<file path="src/rtl/serial_adder.sv">
// Bit-serial adder: forms sum = a + b one bit per clock, LSB first, framed by
// a start/busy/done handshake. The result stays registered until the next op completes.
module serial_adder #(
  parameter int WIDTH = 3
) (
  input  logic             clk,
  input  logic             rst,
  input  logic             start,
  input  logic [WIDTH-1:0] a,
  input  logic [WIDTH-1:0] b,
  output logic             busy,
  output logic             done,
  output logic [WIDTH-1:0] sum,
  output logic             cout
);

  localparam int CNT_W = (WIDTH > 1) ? $clog2(WIDTH) : 1;
  localparam logic [CNT_W-1:0] LAST_BIT = CNT_W'(WIDTH - 1);

  typedef enum logic [1:0] {
    S_IDLE  = 2'd0,
    S_SHIFT = 2'd1,
    S_DONE  = 2'd2
  } state_t;

  state_t           r_state;
  state_t           w_state_nxt;

  logic [WIDTH-1:0] r_ra;
  logic [WIDTH-1:0] r_rb;
  // Holds partial-sum bits [WIDTH-1:1]; bit 0 always falls off before the result is taken
  logic [WIDTH-2:0] r_rs;
  logic             r_c;
  logic [CNT_W-1:0] r_cnt;
  logic [WIDTH-1:0] r_sum;
  logic             r_cout;

  logic             w_s;
  logic             w_carry;
  logic             w_last;
  logic [WIDTH-1:0] w_rs_full;

  function automatic logic majority(input logic x, input logic y, input logic z);
    majority = (x & y) | (x & z) | (y & z);
  endfunction

  assign w_s       = r_ra[0] ^ r_rb[0] ^ r_c;
  assign w_carry   = majority(r_ra[0], r_rb[0], r_c);
  assign w_last    = (r_cnt == LAST_BIT);
  assign w_rs_full = {w_s, r_rs};

  // State register
  always_ff @(posedge clk) begin
    if (rst) begin
      r_state <= S_IDLE;
    end else begin
      r_state <= w_state_nxt;
    end
  end

  // Next-state logic
  always_comb begin
    w_state_nxt = r_state;
    case (r_state)
      S_IDLE:  if (start) w_state_nxt = S_SHIFT;
      S_SHIFT: if (w_last) w_state_nxt = S_DONE;
      S_DONE:  w_state_nxt = S_IDLE;
      default: w_state_nxt = S_IDLE;
    endcase
  end

  // Datapath: operand capture, bit-serial add, result load
  always_ff @(posedge clk) begin
    if (rst) begin
      r_ra   <= '0;
      r_rb   <= '0;
      r_rs   <= '0;
      r_c    <= 1'b0;
      r_cnt  <= '0;
      r_sum  <= '0;
      r_cout <= 1'b0;
    end else begin
      case (r_state)
        S_IDLE: begin
          if (start) begin
            r_ra  <= a;
            r_rb  <= b;
            r_rs  <= '0;
            r_c   <= 1'b0;
            r_cnt <= '0;
          end
        end
        S_SHIFT: begin
          r_ra  <= {1'b0, r_ra[WIDTH-1:1]};
          r_rb  <= {1'b0, r_rb[WIDTH-1:1]};
          r_rs  <= w_rs_full[WIDTH-1:1];
          r_c   <= w_carry;
          r_cnt <= r_cnt + 1'b1;
          if (w_last) begin
            r_sum  <= w_rs_full;
            r_cout <= w_carry;
          end
        end
        default: begin
        end
      endcase
    end
  end

  // Outputs decode straight from registered state, so nothing combinational reaches them from inputs
  always_comb begin
    busy = 1'b0;
    done = 1'b0;
    case (r_state)
      S_SHIFT: busy = 1'b1;
      S_DONE: begin
        busy = 1'b1;
        done = 1'b1;
      end
      default: begin
      end
    endcase
  end

  assign sum  = r_sum;
  assign cout = r_cout;

endmodule

</file>
<file path="config.mk">
export PLATFORM = asap7
export DESIGN_NAME = serial_adder
export DESIGN_NICKNAME = d
export VERILOG_FILES = /design/src/rtl/serial_adder.sv
export SDC_FILE = /design/constraint.sdc
export NUM_CORES = 1
export LEC_CHECK = 0
export BUFFER_PORTS_ARGS = -buffer_cell BUFx4_ASAP7_75t_R
export CAP_MARGIN = 15
export CORE_MARGIN = 0.5
export CORE_UTILIZATION = 50
export CORNER = WC
export DETAILED_ROUTE_END_ITERATION = 8
export PLACE_DENSITY = 0.73
export SETUP_SLACK_MARGIN = 5.0
export SYNTH_ARGS = -nofsm -noshare
export SYNTH_HDL_FRONTEND = slang
export SYNTH_SLANG_ARGS = --single-unit
</file>
<file path="constraint.sdc">
# times in ps, capacitances in fF
create_clock -name clk -period 740 [get_ports clk]
set_input_delay 148 -clock clk [delete_from_list [all_inputs] [get_ports clk]]
set_output_delay 148 -clock clk [all_outputs]
set_load 2 [all_outputs]
</file>
Yosys cells after proc, flatten, opt, wreduce, memory -nomap -nowiden
Index checks and enable logic that the tools add are counted.
{"block": "classes", "eq_ne": 5, "bitwise": 7, "n_reduce_logical": 6, "n_lt_le_gt_ge": 0, "shift": 0, "n_mul": 0, "addsub": 1, "div": 0, "muxes": 14}
{"cell": "$pmux 2 s2", "n": 3}
{"cell": "$pmux 3 s2", "n": 2}
{"cell": "$mux 2", "n": 3}
{"cell": "$mux 3", "n": 2}
{"cell": "$reduce_and 2->1", "n": 3}
{"cell": "$eq 2x2->1 const B", "n": 2}
{"cell": "$ne 2x2->1 const B", "n": 2}
{"cell": "$and 1x1->1", "n": 3}
{"cell": "$mux 1", "n": 3}
{"cell": "$add 2x1->2 const B", "n": 1}
{"cell": "$eq 2x1->1 const B", "n": 1}
{"cell": "$logic_not 2->1", "n": 1}
{"cell": "$or 1x1->1", "n": 2}
{"cell": "$pmux 1 s2", "n": 1}
{"cell": "$reduce_bool 2->1", "n": 1}
{"cell": "$reduce_or 2->1", "n": 1}
{"cell": "$xor 1x1->1", "n": 2}
{"block": "word_totals", "reg_bits": 17, "elab_cells": 41, "latch_bits": 0, "memories": 0, "ram_bits": 0, "output_inout_bits": 6, "romBits": 0}

Depth between registers and ports, before layout
Gate-level depths: netlist (run 1).
{"block": "logic_depth", "word_depth": 4, "depth_mapped": 7}

Worst setup path after synthesis (run 1)
Ideal clock, no wire load.
{"block": "synth_timing", "kind": "input to register", "startpoint": "input port rst", "endpoint": "register r_cnt[0]", "setup_time_ps": 8.5, "path_stages": 5, "arrival_time_ps": 336.1, "path_buffers": 3, "required_time_ps": 731.5, "path_slack_ps": 395.4, "cell_sequence": "BUFx2 -> INVx1 -> BUFx2 -> OA211x2 -> BUFx2"}
{"item": "start: declaration", "line_no": "7", "source": "input logic rst,"}
{"item": "end signal: assignment", "line_no": "98", "source": "r_cnt <= r_cnt + 1'b1;"}
{"item": "end: declaration", "line_no": "34", "source": "logic [CNT_W-1:0] r_cnt;"}
No word-level cell between the ends.

Worst setup path after layout (run 1)
{"block": "layout_timing", "startpoint": "register r_state[1]", "endpoint": "output port done"}
{"block": "layout_via", "elab_chain_cells": 2}
{"item": "start: declaration", "line_no": "26", "source": "state_t r_state;"}
{"item": "start signal: assignment", "line_no": "57", "source": "r_state <= w_state_nxt;"}
{"item": "$eq 2x2->1", "line_no": "114", "source": "case (r_state)"}
{"item": "$mux 1", "line_no": "114"}
{"item": "end: declaration", "line_no": "12", "source": "output logic done,"}
No other way between the ends.

==> results of run 1 <==
-- cells in the final DEF, fill, tap and decap left out, drive strengths merged --
cell type and count:
FA 1, BUF 18, INV 12, AOI21 2
NAND2 10, DFFHQN 17, AOI211 1, AO21 3
OA211 5, XOR2 1, AND2 5, OAI22 3
OA21 8, AOI221 4, NOR2 2, AND4 2
AND3 2
-- flip-flops by register name (all words and copies together) (netlist names) --
register,cells
r_ra,3
r_rb,3
sum,3
r_cnt,2
r_rs,2
r_state,2
cout,1
r_c,1
-- kinds of logic (layout without fill, tap and decap cells) --
kind of cell / after synthesis / count (layout) / share of synthesized area
simple gates: 21 / 21 / 0.155
buf+inv: 24 / 30 / 0.157
compound gates: 26 / 26 / 0.265
fa+ha+maj: 1 / 1 / 0.0162
xor+xnor: 1 / 1 / 0.0128
flops: 17 / 17 / 0.394
-- area by class of cell --
class | instances | area (µm²) | share of cell area
sequential | 17 | 4.96 | 0.357
multi-input combinational | 49 | 5.64 | 0.406
timing repair buffer | 14 | 1.43 | 0.103
tap | 36 | 1.05 | 0.0756
inverter | 12 | 0.525 | 0.0378
clock buffer | 4 | 0.292 | 0.0210
-- metrics by stage --
| step | instance area, µm² | worst slack, ps | util |
|---|---|---|---|
| finish | 13.9 | 269 | 0.575 |
| global route | 13.9 | 256 | 0.575 |
| CTS | 13.9 | 268 | 0.575 |
| detailed placement | 13.6 | 349 | 0.563 |
| global placement | 13.6 | 351 | 0.563 |
| floorplan | 12.6 | 395 | - |
-- where the power goes --
| part | switching (µW) | internal [µW] |
|---|---|---|
| clock | 6.56 | 4.28 |
| sequential | 1.06 | 22.7 |
| combinational | 3.32 | 3.49 |
-- critical path, cell delays in order (launching register included) --
cell and delay [ps]:
DFFHQNx1 141, INVx1 37, AND2x2 39, BUFx4 41
-- cells in the mapped netlist --
cell type,number,share of area
DFFHQNx1,17,0.39
INVx1,12,0.042
NAND2x1,10,0.070
OA21x2,8,0.065
BUFx6f,7,0.081
AND2x2,5,0.035
OA211x2,5,0.046
AOI221x1,4,0.065
AO21x1,3,0.021
BUFx2,3,0.017
OAI22x1,3,0.035
AND3x1,2,0.014
AND4x2,2,0.019
AOI21x1,2,0.019
AOI211x1,1,0.014
BUFx3,1,0.0070
BUFx4f,1,0.0093
FAx1,1,0.016
NOR2x1,1,0.0070
NOR2x2,1,0.012
XOR2x2,1,0.013
-- final timing paths --
kind / cells after the start / end
worst max-delay path: 3 / done
worst min-delay path: 1 / r_rb[1]
worst max register to register: 4 / r_ra[1]
worst min register to register: 1 / r_rb[1]
-- layer usage --
metal	vias up	GRT usage
M7	-	0
M6	0	0
M5	0	0.0262
M4	9	0.0242
M3	27	0.115
M2	378	0.139
M1	304	-
==> results by group, run 1 <==
Floorplanning
  • Chip Width: 6.01 µm
  • # IOs: 15
  • Die height: between 6 and 7 µm
  • Die ar.: 36.2 µm²
  • Placeable Area: around 24 µm²
  • Num rows: 18
  • Initial core utilization: 0.521

Drt
  • Via density: 5.44
  • M2 WL: 68 µm
  • DRC viols: 0
  • Drt wl/cell: ~1.2 µm
  • Max Used Layer: M5
  • Drt pass-1 iters: 2
  • Violation count after the first detailed-route iteration: 17
  • Final wirelength: ~150 µm
  • Via count: 718
  • M4 WL post-DR: approximately 9 µm
  • M3 wire len: 72 µm
  • Final ANT Viol Nets: 0

Layout
  • Share of cells above drive strength 1: 0.417
  • Synth-to-Final Area Change: 10.6%
  • Antenna diodes: 0
  • Fillers: 132
  • Non-filler cells, final: approximately 130
  • Fin nets: around 110

Power and ir drop
  • Power Density: about 3000 nW/µm²
  • Tot Pwr: ~42 µW
  • Worst VDD drop: 1060 µV
  • Leak pwr: 0.166 µW

Synthesis
  • Cells after synthesis: 90
  • Register area share after synthesis: 0.394
  • Synth cell types: 21
  • Synth warn: 1
  • Mean post-synth cell area: 0.140 µm²
  • Syn Std Cell Area: 12.6 µm²
  • Synth Register Bits: 17
  • Syn nets: 100

Worst setup path
  • CP endpoint kind: output port
  • Worst setup SP type: flip-flop
  • Reg-to-Reg Start: r_state[0]
  • Data required, critical path: 592 ps
  • Worst setup path class: reg2out
  • Worst setup startpoint: r_state[1]
  • Worst reg2reg setup slack: 375 ps
  • Data arrival, critical path: 323 ps
  • Crit-path max FO: 11

STA
  • Slew HR: 0.458
  • Max Freq: 2.12 GHz
  • Max-slew violations: 0
  • Post-route setup TNS: 0 ps
  • Setup-failing EPs final: 0
  • Fin crit share: 0.637
  • RSZ-0062 raised after global routing: false
  • Clk_skew: 5.72 ps
  • Fin Hold WS: 88.6 ps
  • Endpoints failing hold: 0
  • Final min period: 471 ps
  • Least-Margin Pin Slew: 173 ps

CTS
  • Clock transition at path regs: around 47 ps
  • Post-CTS setup buffer count: 0
  • Resize count post-CTS: 0
  • Clock sinks: 17
  • CTS H-tree depth: 1
  • Worst-Skew Late Latency: 66 ps
  • Total clock buffers created by CTS: 3
  • Root Driver: BUFx2
  • Max clock buf depth: 2
  • CTS tree: built
  • Cts-stage hold buffer count: 0

Place
  • Placed cell count: 128
  • HPWL after DPL: 119 µm
  • RD Place Congestion: approximately 0.5
  • Port bufs: 14

GRT
  • Vias in the first global route: 708
  • GRT Overall Usage: 0.0616
  • First-pass GRT wire length: 276 µm
  • Gr ovfl total: 0
  • Largest net degree at the start of global routing: 13

Status
  • Status: complete, no violations

Worst hold path
  • Min-delay src: r_rb[1]
  • Hold Path Class: reg2reg

Run
  • Max-cap check violation count: 0
(Power assumes the default switching activity.)
==> inputs of run 2 (changes only) <==
--- a/config.mk
+++ b/config.mk
@@ -5,13 +5,14 @@
 export SDC_FILE = /design/constraint.sdc
 export NUM_CORES = 1
 export LEC_CHECK = 0
+export ABC_AREA = 1
 export BUFFER_PORTS_ARGS = -buffer_cell BUFx4_ASAP7_75t_R
 export CAP_MARGIN = 15
 export CORE_MARGIN = 0.5
 export CORE_UTILIZATION = 50
 export CORNER = WC
 export DETAILED_ROUTE_END_ITERATION = 8
-export PLACE_DENSITY = 0.73
+export PLACE_DENSITY = 0.75
 export SETUP_SLACK_MARGIN = 5.0
 export SYNTH_ARGS = -nofsm -noshare
 export SYNTH_HDL_FRONTEND = slang
==> constraint.sdc (replaced) <==
# times in ps, capacitances in fF
create_clock -name clk -period 390 [get_ports clk]
set_input_delay 78 -clock clk [delete_from_list [all_inputs] [get_ports clk]]
set_output_delay 78 -clock clk [all_outputs]
set_load 2 [all_outputs]
==> results by group, run 2 <==
GRT
  • Gr ovfl total: 0
  • GRT Overall Usage: 0.0777
  • Vias in the first global route: around 900
  • First-pass GRT wire length: 356 µm
  • Largest net degree at the start of global routing: 14

Layout
  • Share of cells above drive strength 1: 0.260
  • Synth-to-Final Area Change: 22.1%
  • Most frequent cells in the layout: INVx1 (19), AOI21x1 (19), NAND2x1 (17)
  • Fillers: about 150
  • Non-filler cells, final: 161
  • Post-layout util: 0.629
  • Fin nets: 134
  • Antenna diodes: 0

Synthesis
  • Mean post-synth cell area: 0.132 µm²
  • Synth Register Bits: 17
  • Register area share after synthesis: 0.362
  • Post-synth top area share: 0.362
  • Cells after synthesis: 104
  • Synth warn: 1
  • Top post-synthesis cells by count: AOI21x1 (19), INVx1 (19), DFFHQNx1 (17), NAND2x1 (17), OAI21x1 (9)
  • Syn nets: between 100 and 150
  • Top area cells in the synthesized netlist: DFFHQNx1 (36%), AOI21x1 (16%), NAND2x1 (11%)
  • Synth cell types: 19
  • Syn Std Cell Area: around 14 µm²
  • Yosys top cell by area: DFFHQNx1
  • Post-synth top flop: DFFHQNx1
  • Post-synth ARST share: 0

Drt
  • M3 wire len: 96 µm
  • Max Used Layer: M5
  • Violation count after the first detailed-route iteration: 10
  • M4 WL post-DR: 14 µm
  • Via density: 5.27
  • Via count: 848
  • Final ANT Viol Nets: 0
  • Drt pass-1 iters: 2
  • M2 WL: between 70 and 80 µm
  • Drt wl/cell: roughly 1.2 µm
  • Final wirelength: 193 µm
  • DRC viols: 0

Floorplanning
  • Die height: 6.23 µm
  • Initial core utilization: 0.515
  • Chip Width: 6.23 µm
  • # IOs: 15
  • Num rows: 19
  • Die ar.: 38.8 µm²
  • Placeable Area: about 27 µm²

Run
  • Max-cap check violation count: 0

STA
  • Post-route setup TNS: 0 ps
  • Max-slew violations: 0
  • Least-Margin Pin Slew: around 190 ps
  • RSZ-0062 raised after global routing: false
  • Setup-failing EPs final: 0
  • Clk_skew: 7.98 ps
  • Max Freq: 2.68 GHz
  • Slew HR: 0.418
  • Endpoints failing hold: 0
  • Fin crit share: 0.955
  • Final min period: 373 ps

Power and ir drop
  • Worst VDD drop: 5500 µV
  • Leak pwr: 0.194 µW
  • Tot Pwr: between 100 and 150 µW
  • Power Density: 6140 nW/µm²

Worst setup path
  • Data required, critical path: around 310 ps
  • CP endpoint kind: output port
  • CP max-delay cell: DFFHQNx1
  • Critical-path cell list: BUFx6f > NOR2x2 > OR2x2 > BUFx4f
  • Crit path buf inv count: 2
  • Critical path's largest stage delay: 109 ps
  • Crit-path max FO: 2
  • Delay-heaviest family, CP: flip-flops
  • Worst setup SP type: flip-flop
  • Data arrival, critical path: 295 ps
  • Worst setup path class: reg2out

CTS
  • Root Driver: BUFx2
  • Worst-Skew Late Latency: 70 ps
  • CTS tree: built
  • Max clock buf depth: 2
  • Clock transition at path regs: about 55 ps
  • Clock sinks: 17
  • Total clock buffers created by CTS: 3
  • CTS H-tree depth: 1

Place
  • RD Place Congestion: 0.476
  • Port bufs: 14
  • HPWL after DPL: 144 µm
  • Placed cell count: between 150 and 200

Worst hold path
  • Hold Path Class: in2reg

Status
  • Status: complete, no violations
-- run 2: cell types whose count changed after synthesis, moves of 2 or more --
cell      change
INVx1         +7
AOI221x1      -4
NAND3x1       +4
OA21x2        -8
AND2x2        -5
NAND2x1       +7
OA211x2       -5
OAI22x1       -3
OAI21x1       +9
AND4x2        -2
BUFx6f        -5
INVx4         +2
AOI21x1      +17
AO21x1        -2
-- run 2: cells by family (layout without fill, tap and decap cells) --
family          Yosys count  in the layout  synth area share
compound gates           31             31             0.271
simple gates             29             29             0.228
buf+inv                  26             45             0.125
flops                    17             17             0.362
fa+ha+maj                 1              1            0.0149
-- run 2: worst register-to-register path, stage delays in order (launching register included) --
cell	delay (ps)
DFFHQNx1	109
INVx4	19
BUFx2	40
OAI21x1	92
AOI21x1	43
AOI21x1	23
-- run 2: final cells by class --
class	count	area (µm²)	share of cell area
clock buffers	4	0.656	0.0392
inverters	21	1.01	0.0602
multi-input cells	61	7.03	0.420
flip-flops and latches	17	4.97	0.297
well taps	38	1.11	0.0663
repair buffers	20	1.95	0.117
-- run 2: per-stage QoR --
stage	setup WS [ps]	instance area [µm²]	hold slack (ps)
floorplan	70.5	13.7	91.4
global placement	64.7	15.6	92.7
detailed placement	59.1	15.6	94.0
CTS	7.16	16.6	42.0
global route	5.83	16.7	40.8
finish	17.5	16.7	43.4
-- run 2: path summary, 6_finish.rpt --
kind	slack, ps	startpoint	depth (start not counted)	endpoint
max	17	r_state[0]	4	busy
max reg2reg	45	r_state[0]	5	r_ra[0]
min	43	rst	2	r_rb[2]
min reg2reg	93	sum[2]	3	sum[2]
-- run 2: routing by layer --
layer,GRT usage,up-vias
M3,0.155,32
M2,0.165,444
M1,-,360
M4,0.0360,12
M5,0.0251,0
M6,0,0
M7,0,-
-- run 2: where the power goes --
part	internal (µW)	leakage, µW	switching, µW	total (µW)
registers	42.8	0.0456	0.929	43.7
clock network	26.3	0.0127	14.5	40.7
logic	6.76	0.135	11.3	18.2
-- run 2: what timing repair did --
action                     in CTS  in global routing
resized for setup               1                  1
setup endpoints to repair       1                  1
hold buffers                    0                  0
setup buffers                   4                  1
==> inputs of run 3 (changes only) <==
--- a/config.mk
+++ b/config.mk
@@ -5,14 +5,13 @@
 export SDC_FILE = /design/constraint.sdc
 export NUM_CORES = 1
 export LEC_CHECK = 0
-export ABC_AREA = 1
 export BUFFER_PORTS_ARGS = -buffer_cell BUFx4_ASAP7_75t_R
 export CAP_MARGIN = 15
 export CORE_MARGIN = 0.5
 export CORE_UTILIZATION = 50
 export CORNER = WC
 export DETAILED_ROUTE_END_ITERATION = 8
-export PLACE_DENSITY = 0.75
+export PLACE_DENSITY = 0.76
 export SETUP_SLACK_MARGIN = 5.0
 export SYNTH_ARGS = -nofsm -noshare
 export SYNTH_HDL_FRONTEND = slang
==> results by group, run 3 (synthesized netlist as in run 1, its figures left out) <==
STA
  • Fin crit share: 0.948
  • Least-Margin Pin Slew: 168 ps
  • Max Freq: ~2.7 GHz
  • Max-slew violations: 0
  • RSZ-0062 raised after global routing: false
  • Final min period: approximately 370 ps
  • Final setup margin: between 20 and 25 ps
  • Setup-failing EPs final: 0
  • Endpoints failing hold: 0
  • Slew HR: 0.476
  • Post-route setup TNS: 0 ps
  • Clk_skew: ~4.7 ps

Drt
  • Via density: 5.81
  • Final wirelength: 162 µm
  • Violation count after the first detailed-route iteration: 36
  • DRC viols: 0
  • Final ANT Viol Nets: 0
  • Drt pass-1 iters: 2
  • Drt wl/cell: about 1.2 µm
  • Via count: ~800

Worst hold path
  • Min-delay src: rst
  • Hold Path Class: in2reg

Worst setup path
  • CP endpoint kind: output port
  • CP max-delay cell: DFFHQNx1
  • Critical path destination: busy
  • Data required, critical path: 312 ps
  • Critical-path cell list: BUFx2 > XOR2x2 > BUFx4
  • Data arrival, critical path: 292 ps
  • Worst setup path class: reg2out
  • Delay-heaviest family, CP: flip-flops
  • Crit path buf inv count: 2
  • Worst Reg-to-Reg Cells: 5
  • Critical path's largest stage delay: 90 ps
  • Worst reg2reg setup slack: 55 ps
  • Reg-to-Reg Start: r_state[0]
  • Crit-path max FO: 6
  • Worst setup startpoint: r_state[0]
  • Critical path depth in cells: 3
  • Worst setup SP type: flip-flop
  • FF-to-FF End: r_rb[0]

Place
  • Placed cell count: 130
  • Port bufs: 14
  • Pre-CTS WS: ~60 ps
  • RD Place Congestion: 0.479
  • HPWL after DPL: 121 µm

Layout
  • Most common cell after layout, fill and taps aside: DFFHQNx1
  • Most frequent cells in the layout: DFFHQNx1 (17), BUFx4 (14), INVx1 (12)
  • Synth-to-Final Area Change: 12.3%
  • Fin nets: 110
  • Reg area: 4.96 µm²
  • Fillers: about 130
  • Share of cells above drive strength 1: 0.434
  • Antenna diodes: 0
  • Non-filler cells, final: ~140
  • Multi-input gate area: 5.64 µm²

GRT
  • Vias in the first global route: 710
  • First-pass GRT wire length: 295 µm
  • Gr ovfl total: 0
  • Largest net degree at the start of global routing: 13
  • GRT Overall Usage: 0.0677

CTS
  • Cts-stage hold buffer count: 0
  • Clock transition at path regs: 44 ps
  • Worst-Skew Late Latency: 65 ps
  • Total clock buffers created by CTS: 3
  • Root Driver: BUFx2
  • Resize count post-CTS: 0
  • Clock sinks: 17
  • Max clock buf depth: 2
  • CTS H-tree depth: 1
  • CTS tree: built

Floorplanning
  • Chip Width: approximately 6.0 µm
  • # IOs: 15
  • Die ar.: 36.2 µm²
  • Num rows: 18
  • Placeable Area: 24.1 µm²
  • Die height: 6.01 µm
  • Initial core utilization: 0.521

Run
  • Max-cap check violation count: 0

Status
  • Status: complete, no violations

Power and ir drop
  • Worst VDD drop: 2320 µV
  • Power Density: around 5600 nW/µm²
  • Leak pwr: ~0.17 µW
-- run 3: cell types whose count changed in the layout (fill, tap and decap cells not counted), moves of 5 or more --
cell,previous run,this run
OAI21x1,9,0
OA211x2,0,5
AOI21x1,19,2
AND2x2,0,5
OA21x2,0,8
INVx1,19,12
NAND2x1,17,10
-- run 3: repair_timing --
item / in CTS / in global routing
setup buffers: 1 / 0
endpoints found under the hold margin: 0 / 0
endpoints found under the setup margin: 1 / 0
-- run 3: stage by stage --
stage | instance area [µm²] | hold WS, ps | util | total power (µW)
5_1_grt | 14.1 | 33.3 | 0.585 | 81.5
4_1_cts | 14.1 | 35.2 | 0.585 | 79.2
3_3_place_gp | 13.7 | 88.4 | 0.569 | 60.1
2_1_floorplan | 12.6 | 84.8 | - | 58.8
6_report | 14.1 | 36.1 | 0.585 | 79.0
3_5_place_dp | 13.7 | 88.7 | 0.569 | 60.2
-- run 3: per-layer routing --
metal | up-vias | track usage | wire, µm
M7 | - | 0 | 0
M1 | 310 | - | -
M6 | 0 | 0 | 0
M5 | 0 | 0.0274 | 5
M3 | 41 | 0.126 | 81
M4 | 11 | 0.0339 | 11
M2 | 423 | 0.147 | 64
-- run 3: final cells by class --
type / instances / area share
Tap cell: 36 / 0.0744
Clock buffer: 4 / 0.0207
Sequential cell: 17 / 0.351
Timing Repair Buffer: 17 / 0.117
Multi-Input combinational cell: 49 / 0.400
Inverter: 12 / 0.0372
-- run 3: how the worst min path moves through the flow --
stage / cells past startpoint / end / slack, ps
after floorplan: 1 / r_ra[1] / 85
after global placement: 1 / r_rb[0] / 88
after detailed placement: 1 / r_rb[1] / 89
after CTS: 2 / r_state[0] / 35
after global routing: 2 / r_state[0] / 33
final: 2 / r_state[0] / 36
-- run 3: power by group --
| group | switching [µW] | internal (µW) | total, µW |
|---|---|---|---|
| Clock | 12.2 | 8.12 | 20.3 |
| Combinational | 6.89 | 6.91 | 13.9 |
| Sequential | 1.58 | 43.2 | 44.8 |
